[src/rtl/edge_event_arbiter_if.sv]
// Event handshake bundle between the edge event arbiter and its consumer.
//   evt_valid : event offered (arbiter -> consumer)
//   evt_ch    : channel index of the offered event (arbiter -> consumer)
//   evt_rise  : 1 rising edge, 0 falling edge (arbiter -> consumer)
//   evt_ready : consumer accepts the offered event (consumer -> arbiter)
// The master modport is the arbiter side and the slave modport is the consumer side.
interface edge_event_arbiter_if #(
  parameter int IDX_W = 2
);
  logic             evt_valid;
  logic [IDX_W-1:0] evt_ch;
  logic             evt_rise;
  logic             evt_ready;

  modport master (
    output evt_valid,
    output evt_ch,
    output evt_rise,
    input  evt_ready
  );

  modport slave (
    input  evt_valid,
    input  evt_ch,
    input  evt_rise,
    output evt_ready
  );
endinterface

[src/rtl/edge_event_arbiter.sv]
// Multi-channel edge event scheduler.
// Each asynchronous input line is synchronized, and its rising/falling edges are
// qualified by a per-channel mode. Qualified edges are held as one pending event
// per channel. Pending events are handed to a single consumer one at a time over a
// valid/ready handshake, with round-robin arbitration between channels.
// Ports:
//   clk, rst   : clock and synchronous active-high reset
//   sig_in     : asynchronous input lines, one bit per channel
//   mode_cfg   : per-channel edge mode, bits [2i+1:2i]
//                (00 off, 01 rising, 10 falling, 11 both)
//   evt        : event handshake (master side): evt_valid/evt_ch/evt_rise out, evt_ready in
//   ovf_flag   : sticky per-channel flag, set when an edge was dropped
//   ovf_clr    : clears every ovf_flag bit (a new overflow in the same cycle wins)
//   evt_count  : number of accepted events, wraps modulo 2^CNT_W
module edge_event_arbiter #(
  parameter int N_CH  = 4,
  parameter int IDX_W = 2,
  parameter int CNT_W = 16
) (
  input  logic                clk,
  input  logic                rst,
  input  logic [N_CH-1:0]     sig_in,
  input  logic [2*N_CH-1:0]   mode_cfg,
  edge_event_arbiter_if.master evt,
  output logic [N_CH-1:0]     ovf_flag,
  input  logic                ovf_clr,
  output logic [CNT_W-1:0]    evt_count
);

  typedef enum logic {
    IDLE  = 1'b0,
    OFFER = 1'b1
  } state_t;

  state_t state_reg;

  logic [N_CH-1:0]  s0_reg;
  logic [N_CH-1:0]  s1_reg;
  logic [N_CH-1:0]  s2_reg;
  logic [N_CH-1:0]  pend_reg;
  logic [N_CH-1:0]  pend_rise_reg;
  logic [N_CH-1:0]  ovf_reg;

  logic [N_CH-1:0]  rise;
  logic [N_CH-1:0]  fall;
  logic [N_CH-1:0]  qual;
  logic [N_CH-1:0]  load;
  logic [N_CH-1:0]  ovf_set;

  logic             valid_reg;
  logic [IDX_W-1:0] ch_reg;
  logic             rise_out_reg;
  logic [IDX_W-1:0] last_grant_reg;
  logic [CNT_W-1:0] count_reg;

  logic             pick_found;
  logic [IDX_W-1:0] pick_idx;
  logic [IDX_W-1:0] cand;

  // Per-channel synchronizer, edge qualification and pending/overflow state.
  generate
    for (genvar gi = 0; gi < N_CH; gi++) begin : g_ch
      always_ff @(posedge clk) begin
        if (rst) begin
          s0_reg[gi] <= 1'b0;
          s1_reg[gi] <= 1'b0;
          s2_reg[gi] <= 1'b0;
        end else begin
          s0_reg[gi] <= sig_in[gi];
          s1_reg[gi] <= s0_reg[gi];
          s2_reg[gi] <= s1_reg[gi];
        end
      end

      assign rise[gi] = s1_reg[gi] & ~s2_reg[gi];
      assign fall[gi] = ~s1_reg[gi] & s2_reg[gi];
      assign qual[gi] = (rise[gi] & mode_cfg[2*gi]) | (fall[gi] & mode_cfg[2*gi+1]);

      // The FSM takes this channel's pending event this cycle.
      assign load[gi] = (state_reg == IDLE) && pick_found && (pick_idx == IDX_W'(gi));

      // A channel being loaded frees its slot in the same cycle, so a new edge
      // arriving then is kept rather than counted as an overflow.
      assign ovf_set[gi] = qual[gi] & pend_reg[gi] & ~load[gi];

      always_ff @(posedge clk) begin
        if (rst) begin
          pend_reg[gi]      <= 1'b0;
          pend_rise_reg[gi] <= 1'b0;
          ovf_reg[gi]       <= 1'b0;
        end else begin
          if (qual[gi] && (!pend_reg[gi] || load[gi])) begin
            pend_reg[gi]      <= 1'b1;
            pend_rise_reg[gi] <= rise[gi];
          end else if (load[gi]) begin
            pend_reg[gi] <= 1'b0;
          end

          if (ovf_set[gi]) begin
            ovf_reg[gi] <= 1'b1;
          end else if (ovf_clr) begin
            ovf_reg[gi] <= 1'b0;
          end
        end
      end
    end
  endgenerate

  // Round-robin search starting just after the last granted channel, wrapping
  // explicitly so that channel counts that are not a power of two work too.
  always_comb begin
    pick_found = 1'b0;
    pick_idx   = '0;
    cand       = last_grant_reg;
    for (int k = 0; k < N_CH; k++) begin
      cand = (cand == IDX_W'(N_CH - 1)) ? '0 : cand + 1'b1;
      if (!pick_found && pend_reg[cand]) begin
        pick_found = 1'b1;
        pick_idx   = cand;
      end
    end
  end

  // Delivery FSM with registered handshake outputs.
  always_ff @(posedge clk) begin
    if (rst) begin
      state_reg      <= IDLE;
      valid_reg      <= 1'b0;
      ch_reg         <= '0;
      rise_out_reg   <= 1'b0;
      count_reg      <= '0;
      last_grant_reg <= IDX_W'(N_CH - 1);
    end else begin
      case (state_reg)
        IDLE: begin
          if (pick_found) begin
            ch_reg       <= pick_idx;
            rise_out_reg <= pend_rise_reg[pick_idx];
            valid_reg    <= 1'b1;
            state_reg    <= OFFER;
          end
        end
        OFFER: begin
          if (evt.evt_ready) begin
            valid_reg      <= 1'b0;
            count_reg      <= count_reg + 1'b1;
            last_grant_reg <= ch_reg;
            state_reg      <= IDLE;
          end
        end
        default: state_reg <= IDLE;
      endcase
    end
  end

  assign evt.evt_valid = valid_reg;
  assign evt.evt_ch    = ch_reg;
  assign evt.evt_rise  = rise_out_reg;
  assign ovf_flag      = ovf_reg;
  assign evt_count     = count_reg;

endmodule
[src/flat_wrapper.sv]
// flat-port wrapper written by rule: the top's interface ports become plain ports
module edge_event_arbiter_flat 
#(
  parameter int N_CH  = 4,
  parameter int IDX_W = 2,
  parameter int CNT_W = 16
)
  (clk, rst, sig_in, mode_cfg, ovf_flag, ovf_clr, evt_count, evt_evt_valid, evt_evt_ch, evt_evt_rise, evt_evt_ready);
  edge_event_arbiter_if #(.IDX_W(IDX_W)) evt_i ();
  input  logic clk;
  input  logic rst;
  input  logic [N_CH-1:0] sig_in;
  input  logic [2*N_CH-1:0] mode_cfg;
  output logic [N_CH-1:0] ovf_flag;
  input  logic ovf_clr;
  output logic [CNT_W-1:0] evt_count;
  output wire logic [$bits(evt_i.evt_valid)-1:0] evt_evt_valid;
  output wire logic [$bits(evt_i.evt_ch)-1:0] evt_evt_ch;
  output wire logic [$bits(evt_i.evt_rise)-1:0] evt_evt_rise;
  input wire logic [$bits(evt_i.evt_ready)-1:0] evt_evt_ready;
  assign evt_evt_valid = evt_i.evt_valid;
  assign evt_evt_ch = evt_i.evt_ch;
  assign evt_evt_rise = evt_i.evt_rise;
  assign evt_i.evt_ready = evt_evt_ready;
  edge_event_arbiter #(.N_CH(N_CH), .IDX_W(IDX_W), .CNT_W(CNT_W)) u_core (.clk(clk), .rst(rst), .sig_in(sig_in), .mode_cfg(mode_cfg), .evt(evt_i), .ovf_flag(ovf_flag), .ovf_clr(ovf_clr), .evt_count(evt_count));
endmodule
[config.mk]
export PLATFORM = asap7
export DESIGN_NAME = edge_event_arbiter_flat
export DESIGN_NICKNAME = d
export VERILOG_FILES = /design/src/rtl/edge_event_arbiter_if.sv /design/src/rtl/edge_event_arbiter.sv /design/src/flat_wrapper.sv
export SDC_FILE = /design/constraint.sdc
export NUM_CORES = 1
export LEC_CHECK = 0
export CAP_MARGIN = 20
export CELL_PAD_IN_SITES_DETAIL_PLACEMENT = 0
export CELL_PAD_IN_SITES_GLOBAL_PLACEMENT = 1
export CORE_MARGIN = 1
export CORE_UTILIZATION = 40
export CORNER = WC
export CTS_CLUSTER_DIAMETER = 25
export DETAILED_ROUTE_END_ITERATION = 6
export DONT_BUFFER_PORTS = 1
export PLACE_DENSITY_LB_ADDON = 0.1
export SKIP_CTS_REPAIR_TIMING = 1
export SLEW_MARGIN = 5
export SYNTH_ARGS = -nofsm -noshare
export SYNTH_HDL_FRONTEND = slang
export SYNTH_SLANG_ARGS = --single-unit
[constraint.sdc]
# times in ps, capacitances in fF
create_clock -name clk -period 470 [get_ports clk]
set_clock_uncertainty 15 [all_clocks]
set_input_delay 141 -clock clk [delete_from_list [all_inputs] [get_ports clk]]
set_output_delay 141 -clock clk [all_outputs]
set_load 10 [all_outputs]
==> out/qor.csv, run 1 <==
stage;metric;value;unit
outcome;outcome;complete, but fails checks;
outcome;failing checks;setup timing;
global_route;vias in the first global route;1919;
sta;Worst slew margin;42.6;%
critical_path;required time of the critical path;518;ps
min_path;Hold Path Class;in2reg;
place;pre-CTS setup slack;-19.9;ps
detailed_routing;DR WL M4;42;um
final_layout;Diodes inserted;0;
floorplan;Initial Util;40.8;%
final_layout;commonest non-fill, non-tap cells in the layout;DFFHQNx1, INVx1, BUFx2;
sta;Setup violations, final;5;
critical_path;Max FO, Critical Path;4;
sta;final worst path period share;106;%
critical_path;most frequent CP cell;OR4x2;
cts;CTS Root Buffer Type;BUFx2;
sta;Max Clock Freq;2010;MHz
critical_path;crit path capture type;flop;
critical_path;Critical path origin;u_core.evt_count[1];
final_layout;max reg flops;16;
sta;Max Slew Vio Count;0;
place;routability cong.;0.552;
synthesis;Syn Inst Count;239;
synthesis;synth warn;1;
cts;Num CTS Buffers;5;
critical_path;Startpoint Class;flop;
pwr;Max VDD drop;1.21;mV
critical_path;Slowest cell on crit path;DFFHQNx1;
floorplan;die area;116;um^2
final_layout;Layout Nets;275;
critical_path;worst path arrival time;547;ps
detailed_routing;Routed M2 length;225;um
final_layout;proportion of layout cells with a drive suffix above 1;27.3;%
global_route;GR Util All Layers;5.73;%
synthesis;post-synthesis sequential element count;47;
detailed_routing;M3 wire length;210;um
detailed_routing;ANT nets after route;0;
floorplan;num ports;40;
cts;CTS tree;done;
pwr;PD cells;5300;nW/um^2
sta;final hold viol count;0;
synthesis;sequential share of the synthesized area;44.4;%
floorplan;die width;10.8;um
synthesis;Mapped Area;30.9;um^2
detailed_routing;Starting DRT DRC Count;32;
sta;setup TNS;-64.6;ps
floorplan;Std-Cell Rows;32;
sta;RSZ-0062 raised after global routing;yes;
critical_path;worst-path cell chain;OR4x2 > OR4x2 > OR5x1 > OR4x1 > XNOR2x1 > AND2x4;
cts;CTS max path bufs;2;
sta;Fin Hold WS;17.2;ps
final_layout;Area Overhead vs Synth;12.2;%
global_route;global-route wire length before repair;840;um
critical_path;critical path class;reg2reg;
run;Max Cap Viol;0;
place;DP HPWL;393;um
global_route;grt ovf;0;
detailed_routing;Detailed Route WL;506;um
cts;clk slew on worst S/H paths;70;ps
pwr;Tot Pwr;0.000184;W
critical_path;slowest stage delay, CP;94;ps
pwr;Leakage;429;nW
cts;Clk Latency, worst-skew pair;85;ps
detailed_routing;via count;1932;
global_route;pin count of the biggest net entering global routing;25;
detailed_routing;average wire per standard cell;1.56;um
critical_path;RR Startpoint;u_core.evt_count[1];
cts;CTS sink cnt;47;
sta;measured slew at the worst slew-check pin;184;ps
detailed_routing;Pre-Repair DR Iteration Count;2;
sta;minimum clock period;499;ps
floorplan;Core Footprint;75.6;um^2
synthesis;Post-Syn Nets;255;
cts;H-tree levels;2;
detailed_routing;vias per cell;5.96;
final_layout;most common cell after layout, fill and taps aside;DFFHQNx1;
synthesis;post-synth cell types;29;
synthesis;Syn Area/Cell;0.129;um^2
detailed_routing;DRC;0;
floorplan;Vert. Die Dim;10.8;um
place;buffers added on ports;0;
sta;final setup margin;-28.6;ps
min_path;Hold Startpoint;rst;
critical path: cells and delay by family (launching register included):
kind	cells	cell delay, ps
simple gates	5	345
flops	1	94
xor+xnor	1	24
where the power goes:
part	internal, W	switching, W
sequential	0.0000978	0.00000263
combinational	0.00000905	0.0000163
clock	0.0000269	0.0000306
total	0.000134	0.0000495
kinds of logic (layout without fill, tap and decap cells):
kind of cell	after synthesis	after routing	share of synthesized area, %
AO/OA/AOI/OAI	47	47	18.6
AND/OR/NAND/NOR	93	93	27.4
flip-flops	47	47	44.4
XOR/XNOR	4	4	2.13
buffers and inverters	48	69	7.46
final cells by class:
cell class | count | area [um^2]
clock buffer | 6 | 0.802
clock inverter | 2 | 0.146
fill | 414 | 40.9
inverter | 41 | 1.81
multi-input combinational | 144 | 14.9
sequential | 47 | 13.7
tap | 64 | 1.87
timing repair buffer | 20 | 1.46
routing by layer:
layer | share of wire [%] | up-vias | GRT usage, %
M1 | - | 821 | -
M2 | 44 | 1010 | 13.1
M3 | 42 | 73 | 9.97
M4 | 8.3 | 28 | 3.03
M5 | 5.3 | 0 | 2.26
M6 | 0 | 0 | 0
M7 | 0 | - | 0
stage by stage:
stage	cell area (um^2)	cells	util, %
2_1_floorplan	30.9	239	-
3_3_place_gp	33.5	314	44.4
3_5_place_dp	33.5	314	44.4
4_1_cts	34.5	322	45.6
5_1_grt	34.6	324	45.8
6_report	34.6	324	45.8
Yosys cell counts (all sizes together):
cell type,n,area (um^2)
AO32,1,0.117
AO22,1,0.131
AO31,2,0.467
OR4,4,0.437
OAI22,2,0.292
OR3,8,0.700
OR5,1,0.117
OR2,12,1.05
OA21,5,0.510
DFFHQN,47,13.7
NOR2,15,1.31
AOI21,9,1.05
INV,41,1.79
OA211,4,0.467
NOR3,1,0.160
AO21,13,1.14
AND2,12,1.11
NAND2,15,1.31
OAI21,4,0.467
AOI211,4,0.700
XNOR2,4,0.656
AND3,22,1.95
AOI221,2,0.408
AND4,3,0.306
BUF,7,0.510
path summary, 6_finish.rpt:
path / to / slack, ps / cells after the start
hold / removal: u_core.s1_reg[2] / 17 / 1
hold reg to reg: u_core.s1_reg[3] / 54 / 1
setup / recovery: u_core.evt_count[15] / -29 / 6
setup reg to reg: u_core.evt_count[15] / -29 / 6
(Power assumes the default switching activity.)
==> run 2: changes to the inputs <==
Settings changed: ABC_AREA from default to 1.
==> run 2 against run 1 <==
Synthesized area up 23%. Sequential power rose by 8%. Routed wire length is 34% higher. Global-route usage increased by 0.60 points. The flow still finishes with violations (setup timing). Clock power decreased by 8.0%. Critical path depth grew 5. Register-to-register slack lost 22 ps. Power rose by 71%. Largest power group is now combinational logic. Flip-flop and latch count did not move. Critical path type unchanged. First-iteration DRC count grew 16%. Via count grew 32%.
==> out/qor.csv, run 2 <==
stage;metric;value;unit;change
pwr;Max VDD drop;2.55;mV;+110%
floorplan;Std-Cell Rows;35;;+9.4%
synthesis;synth cell count leaders;INVx1, DFFHQNx1, NOR2x1, OAI21x1, NAND2x1;;
place;pre-CTS setup slack;-39.1;ps;-19.2 ps
critical_path;critical path class;reg2reg;;
global_route;M2 usage;12.2;%;-0.83 points
final_layout;commonest non-fill, non-tap cells in the layout;BUFx2, INVx1, DFFHQNx1;;
synthesis;Post-Syn Nets;329;;+29%
pwr;sequential power share;34.8;%;-20 points
cts;CTS Root Buffer Type;BUFx2;;
sta;Max Clock Freq;1920;MHz;-4.3%
sta;final setup margin;-50.8;ps;-22.2 ps
place;DP Cell Count;429;;+37%
pwr;Leakage;581;nW;+35%
global_route;grt peak-use layer;M3;;
global_route;pin count of the biggest net entering global routing;23;;-8.0%
place;buffers added on ports;0;;unchanged
synthesis;post-synth cell types;25;;-14%
detailed_routing;DRC;0;;unchanged
global_route;vias in the first global route;2545;;+33%
synthesis;Synth Flop Type;DFFHQNx1;;
detailed_routing;ANT nets after route;0;;unchanged
sta;measured slew at the worst slew-check pin;177;ps;-6.72 ps
detailed_routing;via count;2550;;+32%
min_path;Hold Path Class;in2reg;;
floorplan;Core Footprint;91.3;um^2;+21%
detailed_routing;Pre-Repair DR Iteration Count;2;;unchanged
global_route;GR Util All Layers;6.32;%;+0.60 points
global_route;GR Layer Usage M4;2.89;%;-0.14 points
cts;CTS sink cnt;47;;unchanged
sta;RSZ-0062 raised after global routing;yes;;
detailed_routing;Starting DRT DRC Count;37;;+16%
floorplan;Initial Util;41.6;%;+0.73 points
pwr;Clk pwr share;16.9;%;-14 points
final_layout;max reg flops;16;;unchanged
cts;H-tree levels;2;;unchanged
sta;minimum clock period;521;ps;+22.2 ps
critical_path;crit path capture type;flop;;
synthesis;Synth area leader;DFFHQNx1;;
synthesis;top cell type's share of synthesized area;36.1;%;-8.3 points
synthesis;Syn Inst Count;313;;+31%
floorplan;die area;138;um^2;+19%
synthesis;Mapped Area;38.0;um^2;+23%
pwr;internal power;0.000186;W;+39%
cts;Clk Latency, worst-skew pair;88;ps;+3 ps
pwr;PD cells;6860;nW/um^2;+29%
synthesis;Syn Area/Cell;0.121;um^2;-6.1%
floorplan;Vert. Die Dim;11.7;um;+8.9%
synthesis;most numerous cell in the Yosys netlist;INVx1;;
min_path;WHS Path Cells;1;;unchanged
min_path;Hold Startpoint;rst;;
critical_path;cells on worst reg2reg path;11;;+5
global_route;global-route wire length before repair;1.13;mm;+34%
final_layout;Area Overhead vs Synth;20.5;%;
sta;Setup violations, final;16;;+11
pwr;Sw Share;40.6;%;+14 points
critical_path;Critical path origin;u_core.last_grant_reg[0];;
synthesis;Synth async-reset ratio;0;%;unchanged
place;DP HPWL;549;um;+40%
outcome;failing checks;setup timing;;
critical_path;worst path arrival time;571;ps;+24 ps
final_layout;Diodes inserted;0;;unchanged
detailed_routing;Detailed Route WL;679;um;+34%
cts;clk slew on worst S/H paths;74;ps;+4 ps
sta;final worst path period share;111;%;+4.7 points
synthesis;post-synthesis sequential element count;47;;unchanged
sta;final hold viol count;0;;unchanged
sta;Max Slew Vio Count;0;;unchanged
pwr;Tot Pwr;0.000314;W;+71%
floorplan;die width;11.7;um;+8.9%
detailed_routing;average wire per standard cell;1.52;um;-2.5%
final_layout;proportion of layout cells with a drive suffix above 1;34.3;%;+7.0 points
sta;Worst slew margin;44.7;%;+2.1 points
pwr;Logic pwr share;48.4;%;+34 points
run;Max Cap Viol;0;;unchanged
cts;Num CTS Buffers;5;;unchanged
critical_path;Max FO, Critical Path;6;;+2
synthesis;synth warn;1;;unchanged
cts;CTS max path bufs;2;;unchanged
cts;CTS tree;done;;
pwr;Sw Pwr;0.000128;W;+160%
floorplan;num ports;40;;unchanged
synthesis;Area contributors post-synth;DFFHQNx1, NOR2x1, OAI21x1, INVx1, AOI21x1;;
final_layout;final non-filler cell total;446;;+38%
critical_path;Startpoint Class;flop;;
critical_path;RR Startpoint;u_core.last_grant_reg[0];;
final_layout;Final Util;50.1;%;+4.3 points
detailed_routing;vias per cell;5.72;;-4.1%
place;routability cong.;0.540;;-2.2%
final_layout;most common cell after layout, fill and taps aside;BUFx2;;
final_layout;Layout Nets;391;;+42%
outcome;outcome;complete, but fails checks;;
synthesis;sequential share of the synthesized area;36.1;%;-8.3 points
global_route;M3 Resource Use GR;13.7;%;+3.7 points
critical_path;required time of the critical path;521;ps;+2 ps
global_route;grt ovf;0;;unchanged
## run 2: cell types whose count changed after synthesis, moves of 7 or more
cell and change:
NOR2x1 +32, OAI21x1 +22, INVx1 +13, OR2x2 -11, AOI21x1 +10, OA21x2 +9, AND3x1 -8, NAND2x1 +8
NAND3x1 +7
## run 2: worst max-delay path, stage by stage, from the launching register on
cell	delay, ps
DFFHQNx1	104
BUFx6f	42
XOR2x2	67
BUFx3	35
OAI21x1	16
NAND2x1	27
NOR3x1	38
AOI21x1	43
NAND2x1	33
OAI21x1	38
NAND3x1	21
AOI21x1	19
## run 2: metrics by stage
stage	cell area [um^2]	setup TNS (ps)	hold slack, ps
after floorplan	38.2	-524	56.7
after global routing	45.8	-998	8.52
after global placement	43.7	-454	55.7
final	45.8	-720	15.9
after CTS	44.7	-625	13.0
after detailed placement	43.7	-450	55.7
## run 2: per-layer routing
layer,vias to the layer above,routed length (um)
M1,1105,-
M2,1335,251
M3,87,346
M4,23,52
M5,0,28
M6,0,0
M7,-,0
## run 2: power groups by stage
stage | clock [W] | combinational [W] | sequential, W
global placement | 0 | 0.000142 | 0.000113
CTS | 0.0000538 | 0.000143 | 0.000109
global route | 0.0000562 | 0.000159 | 0.000110
floorplan | 0 | 0.000110 | 0.000114
detailed placement | 0 | 0.000142 | 0.000113
finish | 0.0000529 | 0.000152 | 0.000109
## run 2: area by class of cell
type                       instances  area (um^2)
inverter                          58         2.89
timing repair buffer              65         5.16
clock buffer                       7        0.685
clock inverter                     1        0.321
sequential                        47         13.7
fill                             526         45.6
multi-input combinational        198         21.0
tap                               70         2.04
## run 2: final timing paths
kind | to | slack [ps]
min | u_core.s1_reg[1] | 16
max reg2reg | u_core.pend_rise_reg[1] | -51
min reg2reg | u_core.s1_reg[2] | 50
max | u_core.pend_rise_reg[1] | -51
## run 2: logic make-up (layout without fill, tap and decap cells)
family	Yosys count	in the layout	synth area share, %
AOI/OAI and AO/OA	83	83	23.8
buffers and inverters	68	131	9.33
and+or+nand+nor	110	110	28.6
DFF	47	47	36.1
xor gates and xnor gates	5	5	2.15
==> run 3: changes to the inputs <==
Settings changed: PLACE_DENSITY from default to 0.77, PLACE_DENSITY_LB_ADDON 0.1 to default.
Clock period 470 ps to 550 ps, I/O delays scaled along.
==> run 3 against run 2 <==
Cell count shrank 9.9%. The run now ends clean. Clock power shrank 28%. Core utilization shrank 4.6 points. Power shrank 25%. Largest cell class unchanged. Flip-flop and latch count is the same. Routed wire length shrank 10%. Largest power group unchanged. Setup slack gained 68 ps. Combinational power shrank 32%. Clock-buffer cell count grew 1.
==> out/qor.csv, run 3 (same netlist as run 2, synthesis figures left out) <==
stage;metric;value;unit;change
outcome;outcome;finished, final reports clean;;
cts;CTS tree;done;;
floorplan;Initial Util;41.6;%;unchanged
final_layout;Diodes inserted;0;;unchanged
critical_path;Startpoint Class;flop;;
place;DP Cell Count;389;;-9.3%
sta;final worst path period share;96.9;%;-14 points
global_route;GR Util All Layers;5.59;%;-0.73 points
detailed_routing;ANT nets after route;0;;unchanged
floorplan;Std-Cell Rows;35;;unchanged
critical_path;critical path class;reg2reg;;
final_layout;max reg flops;16;;unchanged
critical_path;RR Startpoint;u_core.last_grant_reg[0];;
sta;Setup violations, final;0;;-16
detailed_routing;vias per cell;5.95;;+4.0%
pwr;Sw Pwr;0.0000981;W;-23%
min_path;Hold Path Class;in2reg;;
detailed_routing;Pre-Repair DR Iteration Count;4;;+2
floorplan;die width;11.7;um;unchanged
min_path;Hold Startpoint;rst;;
cts;clk slew on worst S/H paths;65;ps;-10 ps
place;buffers added on ports;0;;unchanged
critical_path;cells on worst reg2reg path;12;;+1
sta;setup TNS;0;ps;+720 ps
sta;Worst slew margin;37.8;%;-6.9 points
sta;final setup margin;17.2;ps;+68.0 ps
pwr;Leakage;490;nW;-16%
final_layout;commonest non-fill, non-tap cells in the layout;INVx1, DFFHQNx1, NOR2x1;;
place;routability cong.;0.542;;+0.50%
sta;Fin Hold WS;46.5;ps;+30.6 ps
sta;Max Clock Freq;1880;MHz;-2.3%
final_layout;final instance area;41.5;um^2;-9.3%
place;DP HPWL;481;um;-12%
final_layout;final non-filler cell total;402;;-9.9%
floorplan;Core Footprint;91.3;um^2;unchanged
detailed_routing;via count;2391;;-6.2%
sta;RSZ-0062 raised after global routing;yes;;
run;Max Cap Viol;0;;unchanged
final_layout;fillers;486;;-7.6%
sta;Max Slew Vio Count;0;;unchanged
cts;Num CTS Buffers;5;;unchanged
pwr;Logic pwr share;44.1;%;-4.3 points
sta;final hold viol count;0;;unchanged
pwr;PD cells;5660;nW/um^2;-17%
pwr;sequential power share;39.7;%;+4.9 points
critical_path;crit path capture type;flop;;
place;pre-CTS setup slack;16.7;ps;+55.8 ps
floorplan;Vert. Die Dim;11.7;um;unchanged
final_layout;most common cell after layout, fill and taps aside;INVx1;;
sta;minimum clock period;533;ps;+12.0 ps
critical_path;R2R Path End;u_core.pend_rise_reg[2];;
pwr;Clk pwr share;16.2;%;-0.7 points
cts;Clk Latency, worst-skew pair;83;ps;-5 ps
min_path;WHS Path Cells;1;;unchanged
critical_path;required time of the critical path;596;ps;+76 ps
floorplan;num ports;40;;unchanged
cts;CTS sink cnt;47;;unchanged
detailed_routing;Starting DRT DRC Count;25;;-32%
global_route;vias in the first global route;2265;;-11%
critical_path;worst path arrival time;579;ps;+8 ps
floorplan;die area;138;um^2;unchanged
critical_path;reg2reg setup slack;17;ps;+68 ps
final_layout;Area Overhead vs Synth;9.37;%;
min_path;hold worst-path end;u_core.evt_count[11];;
cts;CTS max path bufs;2;;unchanged
detailed_routing;average wire per standard cell;1.51;um;-0.49%
global_route;pin count of the biggest net entering global routing;23;;unchanged
critical_path;Max FO, Critical Path;12;;+6
cts;CTS Root Buffer Type;BUFx2;;
final_layout;Layout Nets;347;;-11%
pwr;Max VDD drop;1.38;mV;-46%
place;Area after DPL;40.3;um^2;-7.6%
sta;measured slew at the worst slew-check pin;199;ps;+22.1 ps
global_route;global-route wire length before repair;1.00;mm;-11%
pwr;internal power;0.000136;W;-27%
final_layout;proportion of layout cells with a drive suffix above 1;22.3;%;-12 points
global_route;grt ovf;0;;unchanged
pwr;Sw Share;41.7;%;+1.1 points
detailed_routing;Detailed Route WL;609;um;-10%
detailed_routing;DRC;0;;unchanged
cts;H-tree levels;2;;unchanged
==> run 3: cell count changes in the layout (fill, tap and decap cells not counted), sizes merged <==
| cell | change |
|---|---|
| BUF | -43 |
| CKINVDC | -1 |
==> run 3: metrics by stage <==
step	power [W]	util [%]
2_1_floorplan	0.000191	-
3_3_place_gp	0.000196	44.2
3_5_place_dp	0.000196	44.2
4_1_cts	0.000232	44.9
5_1_grt	0.000244	45.5
6_report	0.000235	45.5
==> run 3: power by group through the flow <==
stage,registers [W],logic (W),clock network [W]
global placement,0.0000969,0.0000994,0
detailed placement,0.0000969,0.0000995,0
floorplan,0.0000973,0.0000935,0
global route,0.0000939,0.000109,0.0000413
CTS,0.0000934,0.0000998,0.0000392
finish,0.0000933,0.000104,0.0000381
==> run 3: worst max-delay path, cell delays in order, from the launching register on <==
cell      delay, ps
DFFHQNx1         92
BUFx6f           43
XOR2x2           69
OAI21x1          34
NAND2x2          34
NOR2x1           29
AOI21x1          32
INVx2            25
NAND2x2          39
INVx4            24
OAI21x1          32
NAND3x1          21
AOI21x1          19
==> run 3: worst max-delay path by stage <==
| stage | from | to | slack (ps) | depth (start not counted) |
|---|---|---|---|---|
| after CTS | u_core.last_grant_reg[0] | u_core.pend_rise_reg[2] | 8 | 13 |
| after detailed placement | evt_evt_ready | u_core.evt_count[10] | 17 | 11 |
| final | u_core.last_grant_reg[0] | u_core.pend_rise_reg[2] | 17 | 12 |
| after global placement | evt_evt_ready | u_core.evt_count[10] | 18 | 11 |
| after global routing | u_core.last_grant_reg[0] | u_core.pend_rise_reg[2] | -3 | 13 |
| after floorplan | evt_evt_ready | u_core.evt_count[10] | 2 | 11 |
==> run 3: routing by layer <==
layer	wire length, um	vias to the layer above	GRT usage (%)
M7	0	-	0
M6	0	0	0
M5	32	0	2.06
M4	46	32	2.34
M3	281	95	10.8
M2	248	1247	12.3
M1	-	1017	-
==> run 3: final cells by class <==
cell class                      count  area (um^2)  area share [%]
Clock buffer                        8        0.671            1.62
Timing Repair Buffer               21         1.69            4.07
Tap cell                           70         2.04            4.92
Sequential cell                    47         13.7            33.0
Multi-Input combinational cell    198         20.8            50.0
Inverter                           58         2.64            6.36
